## config.mk

```make
export PLATFORM = asap7
export DESIGN_NAME = mem_bus_ctrl
export DESIGN_NICKNAME = d
export VERILOG_FILES = /design/src/rtl/srp16_pkg.sv /design/src/rtl/mem_bus_ctrl_wait_counter.sv /design/src/rtl/mem_bus_ctrl.sv
export SDC_FILE = /design/constraint.sdc
export NUM_CORES = 1
export LEC_CHECK = 0
export BUFFER_PORTS_ARGS = -buffer_cell BUFx2_ASAP7_75t_R
export CAP_MARGIN = 20
export CORE_MARGIN = 1.5
export CORE_UTILIZATION = 23
export CORNER = BC
export CTS_CLUSTER_DIAMETER = 25
export CTS_CLUSTER_SIZE = 40
export DETAILED_ROUTE_END_ITERATION = 8
export GPL_TIMING_DRIVEN = 0
export SLEW_MARGIN = 20
export SYNTH_ARGS = -nofsm -noshare
export SYNTH_HDL_FRONTEND = slang
export SYNTH_HIERARCHICAL = 1
export SYNTH_MINIMUM_KEEP_SIZE = 0
export SYNTH_SLANG_ARGS = --single-unit
export TNS_END_PERCENT = 30
```

## constraint.sdc

```tcl
# times in ps, capacitances in fF
create_clock -name clk -period 450 [get_ports clk]
set_clock_uncertainty 15 [all_clocks]
set_input_delay 90 -clock clk [delete_from_list [all_inputs] [get_ports clk]]
set_output_delay 90 -clock clk [all_outputs]
set_load 1 [all_outputs]
```

## src/rtl/srp16_pkg.sv

```systemverilog
// Shared types and constants for the SRP16 memory bus responder.
package srp16_pkg;

  localparam int DATA_W = 16;
  localparam int ADDR_W = 16;
  localparam int BYTE_W = 8;
  localparam int WCNT_W = 4;

  typedef enum logic [1:0] {
    IDLE = 2'd0,
    LO   = 2'd1,
    HI   = 2'd2,
    DONE = 2'd3
  } mem_state_t;

  // Address of the high byte of a word; wraps at the top of the address space.
  function automatic logic [ADDR_W-1:0] hi_addr(input logic [ADDR_W-1:0] a);
    return a + ADDR_W'(1);
  endfunction

endpackage

```

## src/rtl/mem_bus_ctrl_wait_counter.sv

```systemverilog
// Loadable down-counter timing one byte phase; exposes current and next zero flags.
module wait_counter #(
  parameter int W = 4
) (
  input  logic         clk,
  input  logic         rst,
  input  logic         load,
  input  logic [W-1:0] load_val,
  input  logic         dec,
  output logic         zero,
  output logic         zero_next
);

  logic [W-1:0] cnt_q;
  logic [W-1:0] cnt_d;

  always_comb begin
    cnt_d = cnt_q;
    if (load) begin
      cnt_d = load_val;
    end else if (dec && (cnt_q != '0)) begin
      cnt_d = cnt_q - W'(1);
    end
  end

  always_ff @(posedge clk) begin
    if (rst) begin
      cnt_q <= '0;
    end else begin
      cnt_q <= cnt_d;
    end
  end

  assign zero      = (cnt_q == '0);
  assign zero_next = (cnt_d == '0);

endmodule

```

## src/rtl/mem_bus_ctrl.sv

```systemverilog
// SRP16 memory bus responder: splits 16-bit accesses into two byte cycles on an async SRAM.
// Optional byte-only accesses are enabled with `define MEM_BUS_CTRL_BYTE_EN.
module mem_bus_ctrl
  import srp16_pkg::*;
#(
  parameter int unsigned WAIT_CYCLES = 1
) (
  input  logic              clk,
  input  logic              rst,
  input  logic              mem_read,
  input  logic              mem_write,
  input  logic [ADDR_W-1:0] abus,
  input  logic [DATA_W-1:0] dbus_in,
`ifdef MEM_BUS_CTRL_BYTE_EN
  input  logic              byte_sel,
`endif
  output logic [DATA_W-1:0] dbus_out,
  output logic              busy,
  output logic              done,
  output logic [ADDR_W-1:0] sram_addr,
  output logic [BYTE_W-1:0] sram_wdata,
  input  logic [BYTE_W-1:0] sram_rdata,
  output logic              sram_oe,
  output logic              sram_we
);

  localparam logic [WCNT_W-1:0] WAIT_LD = WCNT_W'(WAIT_CYCLES);

  mem_state_t        state_q, state_d;
  logic [ADDR_W-1:0] addr_q, addr_d;
  logic [DATA_W-1:0] data_q, data_d;
  logic              wr_q, wr_d;
  logic              bsel_q;
  logic [BYTE_W-1:0] lo_q, lo_d;
  logic [DATA_W-1:0] dbus_out_q, dbus_out_d;
  logic              busy_q, busy_d;
  logic              done_q, done_d;
  logic [ADDR_W-1:0] sram_addr_q, sram_addr_d;
  logic [BYTE_W-1:0] sram_wdata_q, sram_wdata_d;
  logic              sram_oe_q, sram_oe_d;
  logic              sram_we_q, sram_we_d;

  logic cnt_load;
  logic cnt_dec;
  logic wcnt_zero;
  logic wcnt_zero_next;

`ifdef MEM_BUS_CTRL_BYTE_EN
  logic bsel_d;

  always_ff @(posedge clk) begin
    if (rst) begin
      bsel_q <= 1'b0;
    end else begin
      bsel_q <= bsel_d;
    end
  end
`else
  assign bsel_q = 1'b0;
`endif

  wait_counter #(
    .W(WCNT_W)
  ) u_wait_counter (
    .clk      (clk),
    .rst      (rst),
    .load     (cnt_load),
    .load_val (WAIT_LD),
    .dec      (cnt_dec),
    .zero     (wcnt_zero),
    .zero_next(wcnt_zero_next)
  );

  always_comb begin
    state_d    = state_q;
    addr_d     = addr_q;
    data_d     = data_q;
    wr_d       = wr_q;
    lo_d       = lo_q;
    dbus_out_d = dbus_out_q;
    cnt_load   = 1'b0;
    cnt_dec    = 1'b0;
`ifdef MEM_BUS_CTRL_BYTE_EN
    bsel_d     = bsel_q;
`endif

    case (state_q)
      IDLE: begin
        // Write takes priority when both strobes arrive together.
        if (mem_read || mem_write) begin
          addr_d   = abus;
          data_d   = dbus_in;
          wr_d     = mem_write;
          cnt_load = 1'b1;
          state_d  = LO;
`ifdef MEM_BUS_CTRL_BYTE_EN
          bsel_d   = byte_sel;
`endif
        end
      end
      LO: begin
        if (wcnt_zero) begin
          if (!wr_q) begin
            lo_d = sram_rdata;
          end
          if (bsel_q) begin
            if (!wr_q) begin
              dbus_out_d = {{(DATA_W-BYTE_W){1'b0}}, sram_rdata};
            end
            state_d = DONE;
          end else begin
            cnt_load = 1'b1;
            state_d  = HI;
          end
        end else begin
          cnt_dec = 1'b1;
        end
      end
      HI: begin
        if (wcnt_zero) begin
          if (!wr_q) begin
            dbus_out_d = {sram_rdata, lo_q};
          end
          state_d = DONE;
        end else begin
          cnt_dec = 1'b1;
        end
      end
      DONE: begin
        state_d = IDLE;
      end
      default: begin
        state_d = IDLE;
      end
    endcase

    // Outputs are registered, so they are derived from the state being entered.
    busy_d       = (state_d == LO) || (state_d == HI);
    done_d       = (state_d == DONE);
    sram_oe_d    = busy_d && !wr_d;
    sram_we_d    = busy_d && wr_d && wcnt_zero_next;
    sram_addr_d  = (state_d == HI) ? hi_addr(addr_d) : addr_d;
    sram_wdata_d = '0;
    if (sram_we_d) begin
      sram_wdata_d = (state_d == HI) ? data_d[DATA_W-1:BYTE_W] : data_d[BYTE_W-1:0];
    end
  end

  always_ff @(posedge clk) begin
    if (rst) begin
      state_q      <= IDLE;
      addr_q       <= '0;
      data_q       <= '0;
      wr_q         <= 1'b0;
      lo_q         <= '0;
      dbus_out_q   <= '0;
      busy_q       <= 1'b0;
      done_q       <= 1'b0;
      sram_addr_q  <= '0;
      sram_wdata_q <= '0;
      sram_oe_q    <= 1'b0;
      sram_we_q    <= 1'b0;
    end else begin
      state_q      <= state_d;
      addr_q       <= addr_d;
      data_q       <= data_d;
      wr_q         <= wr_d;
      lo_q         <= lo_d;
      dbus_out_q   <= dbus_out_d;
      busy_q       <= busy_d;
      done_q       <= done_d;
      sram_addr_q  <= sram_addr_d;
      sram_wdata_q <= sram_wdata_d;
      sram_oe_q    <= sram_oe_d;
      sram_we_q    <= sram_we_d;
    end
  end

  assign dbus_out   = dbus_out_q;
  assign busy       = busy_q;
  assign done       = done_q;
  assign sram_addr  = sram_addr_q;
  assign sram_wdata = sram_wdata_q;
  assign sram_oe    = sram_oe_q;
  assign sram_we    = sram_we_q;

endmodule

```

# Word-level counts from Yosys, hierarchy flattened
# Index checks and enable logic that the tools add are counted.
[op_classes] addsub=2 n_bitwise=2 eq_ne=6 n_mux=19 reduce_logical=15
[op_table] op="$mux W16" n=5
[op_table] op="$add A16 B1 Y16 const B" n=1
[op_table] op="$eq A2 B2 Y1 const B" n=4
[op_table] op="$logic_not A4 Y1" n=2
[op_table] op="$mux W4" n=2
[op_table] op="$mux W8" n=1
[op_table] op="$pmux W2 S4" n=1
[op_table] op="$mux W1" n=6
[op_table] op="$mux W2" n=3
[op_table] op="$reduce_and A3 Y1" n=2
[op_table] op="$eq A2 B1 Y1 const B" n=2
[op_table] op="$logic_and A1 B1 Y1" n=4
[op_table] op="$reduce_bool A4 Y1" n=1
[op_table] op="$reduce_or A2 Y1" n=2
[op_table] op="$sub A4 B1 Y4 const B" n=1
[op_table] op="$logic_not A2 Y1" n=1
[op_table] op="$logic_or A1 B1 Y1" n=2
[op_table] op="$not A1 Y1" n=2
[op_table] op="$pmux W1 S2" n=1
[op_table] op="$logic_not A1 Y1" n=1
[word_totals] input_bits=44 ff_bits=91 elab_cells=57 output_inout_bits=44

# Longest topological paths before layout
# Gate-level depths: netlist (run 1).
[logic_depth] depth_word=10 mapped_depth=13

# By module
# Netlist (run 1), hierarchy kept.
[modules_own_cells] mod="mem_bus_ctrl" seq_area_each_um2=25.369 area_per_inst_um2=55.287 cells_each=427 instances=1
[modules_own_cells] mod="wait_counter" seq_area_each_um2=1.166 area_per_inst_um2=3.776 cells_each=31 instances=1

# Least setup slack after synthesis (run 1)
# No wires, ideal clock.
[synth_path] path_type="input port to flip-flop" from="input port mem_write" to="register sram_wdata_q[0], in the netlist sram_wdata[0]" stages=12 path_buffers=4 arrival_ps=312.3 t_required_ps=419.6 slack_ps=107.4 cell_sequence="OAI21x1 -> BUFx2 -> BUFx2 -> NAND2x1 -> BUFx6f -> OR5x1 -> AND3x1 -> AND4x2 -> INVx1 -> OR4x1 -> BUFx2 -> NOR2x1"
[synth_between] word_cells_on_any_way=19
[synth_lines] element="from (decl)" line_no="mem_bus_ctrl.sv:11" source="input logic mem_write,"
[synth_lines] element="$logic_or A1 B1 Y1" line_no="mem_bus_ctrl.sv:90" source="if (mem_read || mem_write) begin"
[synth_lines] element="$mux W1" line_no="mem_bus_ctrl.sv:90"
[synth_lines] element="$pmux W1 S2" line_no="mem_bus_ctrl.sv:87" source="case (state_q)"
[synth_lines] element="named net cnt_load" line_no="mem_bus_ctrl.sv:43" source="logic cnt_load;"
[synth_lines] element="$mux W4" line_no="mem_bus_ctrl_wait_counter.sv:19" source="if (load) begin"
[synth_lines] element="$logic_not A4 Y1" line_no="mem_bus_ctrl_wait_counter.sv:35" source="assign zero_next = (cnt_d == '0);"
[synth_lines] element="named net wcnt_zero_next" line_no="mem_bus_ctrl.sv:46" source="logic wcnt_zero_next;"
[synth_lines] element="$logic_and A1 B1 Y1" line_no="mem_bus_ctrl.sv:141" source="sram_we_d = busy_d && wr_d && wcnt_zero_next;"
[synth_lines] element="$not A1 Y1 (no source line)"
[synth_lines] element="$reduce_or A2 Y1 (no source line)"
[synth_lines] element="to (signal assigned)" line_no="mem_bus_ctrl.sv:173" source="sram_wdata_q <= sram_wdata_d;"
[synth_lines] element="to (decl)" line_no="mem_bus_ctrl.sv:39" source="logic [BYTE_W-1:0] sram_wdata_q, sram_wdata_d;"
# The timed path passes the listed nets, and every way through them passes these cells.
# A chain may end at the register's enable or synchronous reset.

# Worst setup path after layout (run 1)
[layout_path] from="register state_q[1]" to="register sram_wdata_q[5], in the netlist sram_wdata[5]"
[layout_between] word_cells_on_any_way=25
[layout_lines] element="from (decl)" line_no="mem_bus_ctrl.sv:29" source="mem_state_t state_q, state_d;"
[layout_lines] element="from (signal assigned)" line_no="mem_bus_ctrl.sv:164" source="state_q <= state_d;"
[layout_lines] element="$eq A2 B1 Y1 / $logic_not A2 Y1 (equally long branches)" line_no="mem_bus_ctrl.sv:87"
[layout_lines] element="$pmux W1 S2 (*)" line_no="mem_bus_ctrl.sv:87"
[layout_lines] element="named net cnt_load" line_no="mem_bus_ctrl.sv:43"
[layout_lines] element="$mux W4 (*)" line_no="mem_bus_ctrl_wait_counter.sv:19"
[layout_lines] element="$logic_not A4 Y1 (*)" line_no="mem_bus_ctrl_wait_counter.sv:35"
[layout_lines] element="named net wcnt_zero_next" line_no="mem_bus_ctrl.sv:46"
[layout_lines] element="$logic_and A1 B1 Y1 (*)" line_no="mem_bus_ctrl.sv:141"
[layout_lines] element="$not A1 Y1 (no source line) (*)"
[layout_lines] element="$reduce_or A2 Y1 (no source line) (*)"
# The timed path passes the listed nets; every way through them passes the cells marked *.

==> metrics, run 1 <==
run status finished clean; P_leak around 0.043 µW; largest cells by area after synthesis DFFHQNx1 45%, NAND2x1 8.9%, OA211x2 6.9%, NOR2x1 5.9%, OA21x2 4.8%; Hold Crit Start data_q[1]$_SDFF_PP0_; Crit path required time ~480 ps; IO Port Bufs a little under 90; first-pass GRT wire length just over 2000 µm; die area 362 µm²; cts repair resizes 0; Final setup viols 0; Final Max Slew Viols 0; top-area cell type share of the netlist area between 40% and 50%; CP Launch Type flop; vias in the first global route between 3000 and 4000; Synth async-reset ratio 0%; Post-synth top flop DFFHQNx1; CP Max Fanout 10; gr usage total under 10%; die height 19.0 µm; WL/cell around 1.9 µm; Routability Congestion roughly 0.53; power density cells approximately 13000 mW/mm²; RR Endpoint sram_wdata[5]$_SDFF_PP0_; diode count 0; sw frac approximately a third; launching point of the worst reg2reg path state_q[1]$_SDFF_PP0_; Worst Tran Pin Value 60.6 ps; unrepaired setup endpoints after global routing no; synthesized flop and latch total 91; WHS Path Cells 2; top cells by count, synth 91 x DFFHQNx1, 60 x NAND2x1, 54 x INVx1; DRT Wirelength 1320 µm; CTS HTree Levels 3; max cap viols 0; post-route core utilization ~28%; Ys Warns 33; crit path kind flop to flop; CTS Hold Bufs 0; Peak Freq around 2800 MHz; Rows 58; DRT iter0 DRCs 51; clk slew on worst S/H paths ~20 ps; number of buffers inserted by post-CTS setup repair 0; CTS tree built; share of layout cells above drive strength 1 about 40%; Vias/cell 5.92; Fill cells 1200; DR pass1 iterations 4; Syn-to-layout area delta 19.4%; Period Utilization, post-route about four fifths; Tmin final approximately 350 ps; Gate power share a little over a third; peak supply drop around 2200 µV; root buffer cell BUFx4; normalized max-slew margin between 80 and 90%; area of the mapped netlist 59.1 µm²; Nets around 600; worst slack, placed 62.1 ps; antenna viol nets, final 0; Initial Utilization between 20% and 30%; Die Wd around 19 µm; Worst Path Arrival around 380 ps; Final Instance Area 70.5 µm²; # DRC 0; setup slack after layout 96.4 ps; reg2reg setup slack just under 100 ps; Worst Hold Class flop to flop; I/O Pins 88; TritonCTS Buffers 9; largest net degree at the start of global routing 15; R2R cell count 13; endpoint kind of the worst setup timing path flop; Int Power 622 µW; final hold violations 0; Clock Latency Late Sink 50 ps; setup TNS 0 ps; Clock power frac between 10% and 20%; Post-Synthesis Cells about 460; placed inst area around 69 µm²; cell with the most instances after synthesis DFFHQNx1; Bufs on Longest Clock Path 2; switching power between 300 and 400 µW; sequential share of the synthesized area 44.9%; post-DP HPWL between 1000 and 1500 µm; WHS Endpoint data_q[1]$_SDFF_PP0_; Synth area leader DFFHQNx1; core region area approximately 250 µm²; CTS Sinks roughly 90; GRT Residual Overflow 0; total chip power about 900 µW; Avg Cell Area, Syn 0.129 µm²; Sequential Power Share between 40% and 50%; routed vias slightly above 4000; Synth cell types 33
## state kept, by name (all words and copies together), names as in the netlist
signal	flops
sram_addr	16
u_wait_counter/cnt_q	4
state_q	2
lo_q	8
wr_q	1
data_q	16
sram_oe	1
addr_q	16
busy	1
dbus_out	16
sram_wdata	8
sram_we	1
done	1
## stage by stage
stage / hold WS [ps] / cells
detailed placement: 32.2 / 663
floorplan: 31.3 / 460
finish: 32.6 / 679
global placement: 32.0 / 663
global route: 34.7 / 679
CTS: 32.7 / 679
## power by group through the flow
| stage | Combinational (µW) | Sequential, µW | Clock (µW) |
|---|---|---|---|
| floorplan | 279 | 418 | 0 |
| global placement | 337 | 421 | 0 |
| detailed placement | 337 | 421 | 0 |
| CTS | 338 | 408 | 188 |
| global route | 353 | 410 | 197 |
| finish | 334 | 408 | 184 |
## how the worst max path moves through the flow
stage	slack [ps]	end	cells past startpoint	start
floorplan	107	sram_wdata[0]$_SDFF_PP0_	12	mem_write
global placement	62	sram_wdata[6]$_SDFF_PP0_	13	mem_write
detailed placement	62	sram_wdata[6]$_SDFF_PP0_	13	mem_write
CTS	93	sram_wdata[0]$_SDFF_PP0_	13	state_q[1]$_SDFF_PP0_
global route	81	sram_wdata[3]$_SDFF_PP0_	13	state_q[1]$_SDFF_PP0_
finish	96	sram_wdata[5]$_SDFF_PP0_	13	state_q[1]$_SDFF_PP0_
## critical path, stage by stage (launching register included)
cell and delay (ps):
DFFHQNx1 52, AND2x2 26, OAI21x1 19, BUFx2 31
BUFx2 31, NAND2x1 16, BUFx6f 17, OR5x1 17
AND3x1 22, AND4x2 26, INVx1 6, OR4x1 22
BUFx2 27, NOR2x1 11
## placed cells by master, fill, tap and decap left out, drive strengths merged
master | Yosys | layout
AND2 | 17 | 17
AND3 | 23 | 23
AND4 | 5 | 5
AND5 | 1 | 1
AO21 | 21 | 21
AO22 | 2 | 2
AOI21 | 3 | 3
AOI22 | 1 | 1
BUF | 28 | 128
DFFHQN | 91 | 91
INV | 54 | 57
NAND2 | 60 | 60
NAND3 | 3 | 3
NOR2 | 40 | 40
NOR3 | 2 | 2
OA21 | 28 | 28
OA211 | 35 | 35
OAI21 | 9 | 9
OR2 | 2 | 2
OR3 | 19 | 19
OR4 | 6 | 6
OR5 | 1 | 1
TIEHI | 1 | 1
TIELO | 1 | 3
XNOR2 | 4 | 4
XOR2 | 1 | 1
## logic make-up after synthesis
| group | after synthesis | synth area share [%] |
|---|---|---|
| AO/OA/AOI/OAI | 99 | 17.9 |
| XOR/XNOR | 5 | 1.36 |
| buffers and inverters | 82 | 7.92 |
| flip-flops | 91 | 44.9 |
| other | 2 | 0.148 |
| AND/OR/NAND/NOR | 179 | 27.7 |
## layer usage
layer / routed length, µm / global-route usage [%] / share of wire [%]
M6: 0 / 0 / 0
M5: 86 / 2.39 / 6.5
M2: 537 / 9.34 / 41
M4: 86 / 1.79 / 6.5
M3: 610 / 8.59 / 46
M7: 0 / 0 / 0
## cell type report
cell class                      instances  area, µm²  area share [%]
Clock buffer                           13       1.41            2.00
Timing Repair Buffer                   87       6.34            8.99
Multi-Input combinational cell        283       27.8            39.4
Tie cell                                4      0.175           0.248
Tap cell                              116       3.38            4.80
Clock inverter                          3      0.248           0.351
Sequential cell                        91       26.5            37.6
Buffer                                 28       2.32            3.29
Inverter                               54       2.36            3.35
No activity file was read; power rests on OpenSTA's default activity.
==> run 2: changes to the inputs <==
Settings changed: ABC_AREA from default to 1.
Clock period 450 ps to 330 ps, I/O delays scaled along.
==> run 2 against run 1 <==
Effect of this change: setup slack worse by 75 ps; critical path depth is 2 higher; global-route usage fell by 0.34 points.
==> metrics, run 2 <==
Syn-to-layout area delta 20.1%; DRT iter0 DRCs 38 (-25%); Worst Path Arrival 337 ps (-43 ps); R2R cell count 15 (+2); peak supply drop 5620 µV (+160%); GR Util M4 1.91% (+0.12 points); M3 capacity usage during global routing 7.76% (-0.83 points); first-pass GRT wire length 2000 µm (-1.6%); vias in the first global route 3925 (+0.67%); Routability Congestion 0.526 (-1.3%); post-DP HPWL 1020 µm (-1.1%); Worst Hold Class primary input to flop; normalized max-slew margin 79.7% (-1.4 points); top cells by count, synth 101 x INVx1, 91 x DFFHQNx1, 85 x NOR2x1; Critical Path End sram_wdata[6]$_SDFF_PP0_; Rows 61 (+5.2%); Synth cell types 30 (-9.1%); largest net degree at the start of global routing 18 (+3); CTS HTree Levels 3 (unchanged); DR pass1 iterations 4 (unchanged); CTS tree built; post-placement cell count 730 (+10%); gr usage total 4.16% (-0.34 points); Fill cells 1305 (+8.8%); placed inst area 73.6 µm² (+6.8%); Initial Utilization 23.3% (-0.31 points); WL/cell 1.72 µm (-12%); Crit path required time 359 ps (-118 ps); power density cells 20500 mW/mm² (+56%); Peak Freq 3240 MHz (+15%); CP Launch Type flop; Final Max Slew Viols 0 (unchanged); CP Max Fanout 9 (-1); run status finished clean; Min Hold Slack 16.3 ps (-16.3 ps); Post-Synthesis Cells 519 (+13%); die height 19.6 µm (+3.2%); crit path launch u_wait_counter/cnt_q[0]$_SDFF_PP0_; core region area 273 µm² (+9.1%); M2 Use GR 9.21% (-0.14 points); endpoint kind of the worst setup timing path flop; DRT Wirelength 1290 µm (-2.8%); diode count 0 (unchanged); Post-synth top flop DFFHQNx1; launching point of the worst reg2reg path u_wait_counter/cnt_q[0]$_SDFF_PP0_; crit path kind flop to flop; CTS Sinks 91 (unchanged); largest cells by area after synthesis DFFHQNx1 42%, NOR2x1 12%, INVx1 6.9%, NAND2x1 6.6%, OAI21x1 5.0%; cts repair resizes 0 (unchanged); # DRC 0 (unchanged); Nets 663 (+10%); Final setup viols 0 (unchanged); share of layout cells above drive strength 1 34.9% (-4.7 points); Ys Warns 33 (unchanged); most frequent cells in the layout 101 x INVx1, 101 x BUFx2, 91 x DFFHQNx1; routed vias 4076 (+1.3%); RR Endpoint sram_wdata[6]$_SDFF_PP0_; CTS Hold Bufs 0 (unchanged); final hold violations 0 (unchanged); setup TNS 0 ps (unchanged); root buffer cell BUFx4; clk slew on worst S/H paths 25 ps (+5 ps); TritonCTS Buffers 9 (unchanged); Non-Filler Instances 746 (+9.9%); Final Instance Area 76.3 µm² (+8.2%); max cap viols 0 (unchanged); Die Wd 19.6 µm (+3.2%); I/O Pins 88 (unchanged); reg2reg setup slack 21 ps (-75 ps); IO Port Bufs 87 (unchanged); GRT Residual Overflow 0 (unchanged); Avg Cell Area, Syn 0.123 µm² (-5.0%); area of the mapped netlist 63.6 µm² (+7.7%); Vias/cell 5.46 (-7.8%); die area 385 µm² (+6.4%); total chip power 1570 µW (+69%); cell with the most instances after synthesis INVx1; GRT Max-Usage Layer M2; Period Utilization, post-route 93.6% (+15 points); Worst Tran Pin Value 65.1 ps (+4.42 ps); Synth area leader DFFHQNx1; top-area cell type share of the netlist area 41.7% (-3.2 points); Clock Latency Late Sink 52 ps (+2 ps); Synth async-reset ratio 0% (unchanged); sequential share of the synthesized area 41.7% (-3.2 points); Tmin final 309 ps (-44.8 ps); Bufs on Longest Clock Path 2 (unchanged); antenna viol nets, final 0 (unchanged); synthesized flop and latch total 91 (unchanged); number of buffers inserted by post-CTS setup repair 0 (unchanged); P_leak 0.0459 µW (+6.1%); unrepaired setup endpoints after global routing no
## run 2: logic make-up after synthesis
logic type,share of synthesized area (%)
simple gates,30.2
buf+inv,10.4
compound gates,16.8
flops,41.7
xor+xnor,0.757
other cells,0.138
## run 2: routing by layer
layer / routed length [µm] / share of wire [%]
M4: 99 / 7.7
M7: 0 / 0
M5: 58 / 4.5
M6: 0 / 0
M2: 557 / 43
M3: 570 / 44
## run 2: layout make-up
type	count	area [µm²]	area share [%]
clock inverters	5	0.977	1.28
repair buffers	87	6.34	8.31
tie cells	4	0.175	0.229
plain buffers	21	1.95	2.56
multi-input cells	300	30.4	39.8
inverters	105	4.65	6.09
clock buffers	11	1.79	2.35
well taps	122	3.56	4.66
flip-flops and latches	91	26.5	34.8
## run 2: worst max-delay path, cell delays in order, from the launching register on
cell      delay [ps]
DFFHQNx1          53
NAND2x1           18
INVx1             12
AND2x2            22
INVx1             11
NOR2x1            16
AO21x1            23
BUFx6f            18
INVx2              8
OAI21x1            9
OAI21x1           15
NAND2x1           12
NOR2x2             8
AND3x1            19
BUFx3             19
OA21x2            18
## run 2: worst min path at each step
stage,from,end,cells past startpoint
floorplan,data_q[0]$_SDFF_PP0_,data_q[0]$_SDFF_PP0_,2
global placement,data_q[3]$_SDFF_PP0_,data_q[3]$_SDFF_PP0_,2
detailed placement,data_q[11]$_SDFF_PP0_,data_q[11]$_SDFF_PP0_,2
CTS,abus[2],addr_q[2]$_SDFF_PP0_,3
global route,abus[2],addr_q[2]$_SDFF_PP0_,3
finish,abus[2],addr_q[2]$_SDFF_PP0_,3
## run 2: report_power, final
group | total [µW] | switching (µW) | internal (µW)
Clock | 330 | 170 | 160
Combinational | 637 | 380 | 258
Sequential | 600 | 38.5 | 561
Total | 1570 | 588 | 979
## run 2: metrics by stage
stage               utilization (%)  worst slack, ps
floorplan                         -             40.6
global placement               26.9             20.2
detailed placement             26.9             19.4
CTS                            28.0             20.5
global route                   28.0             6.19
finish                         28.0             21.3
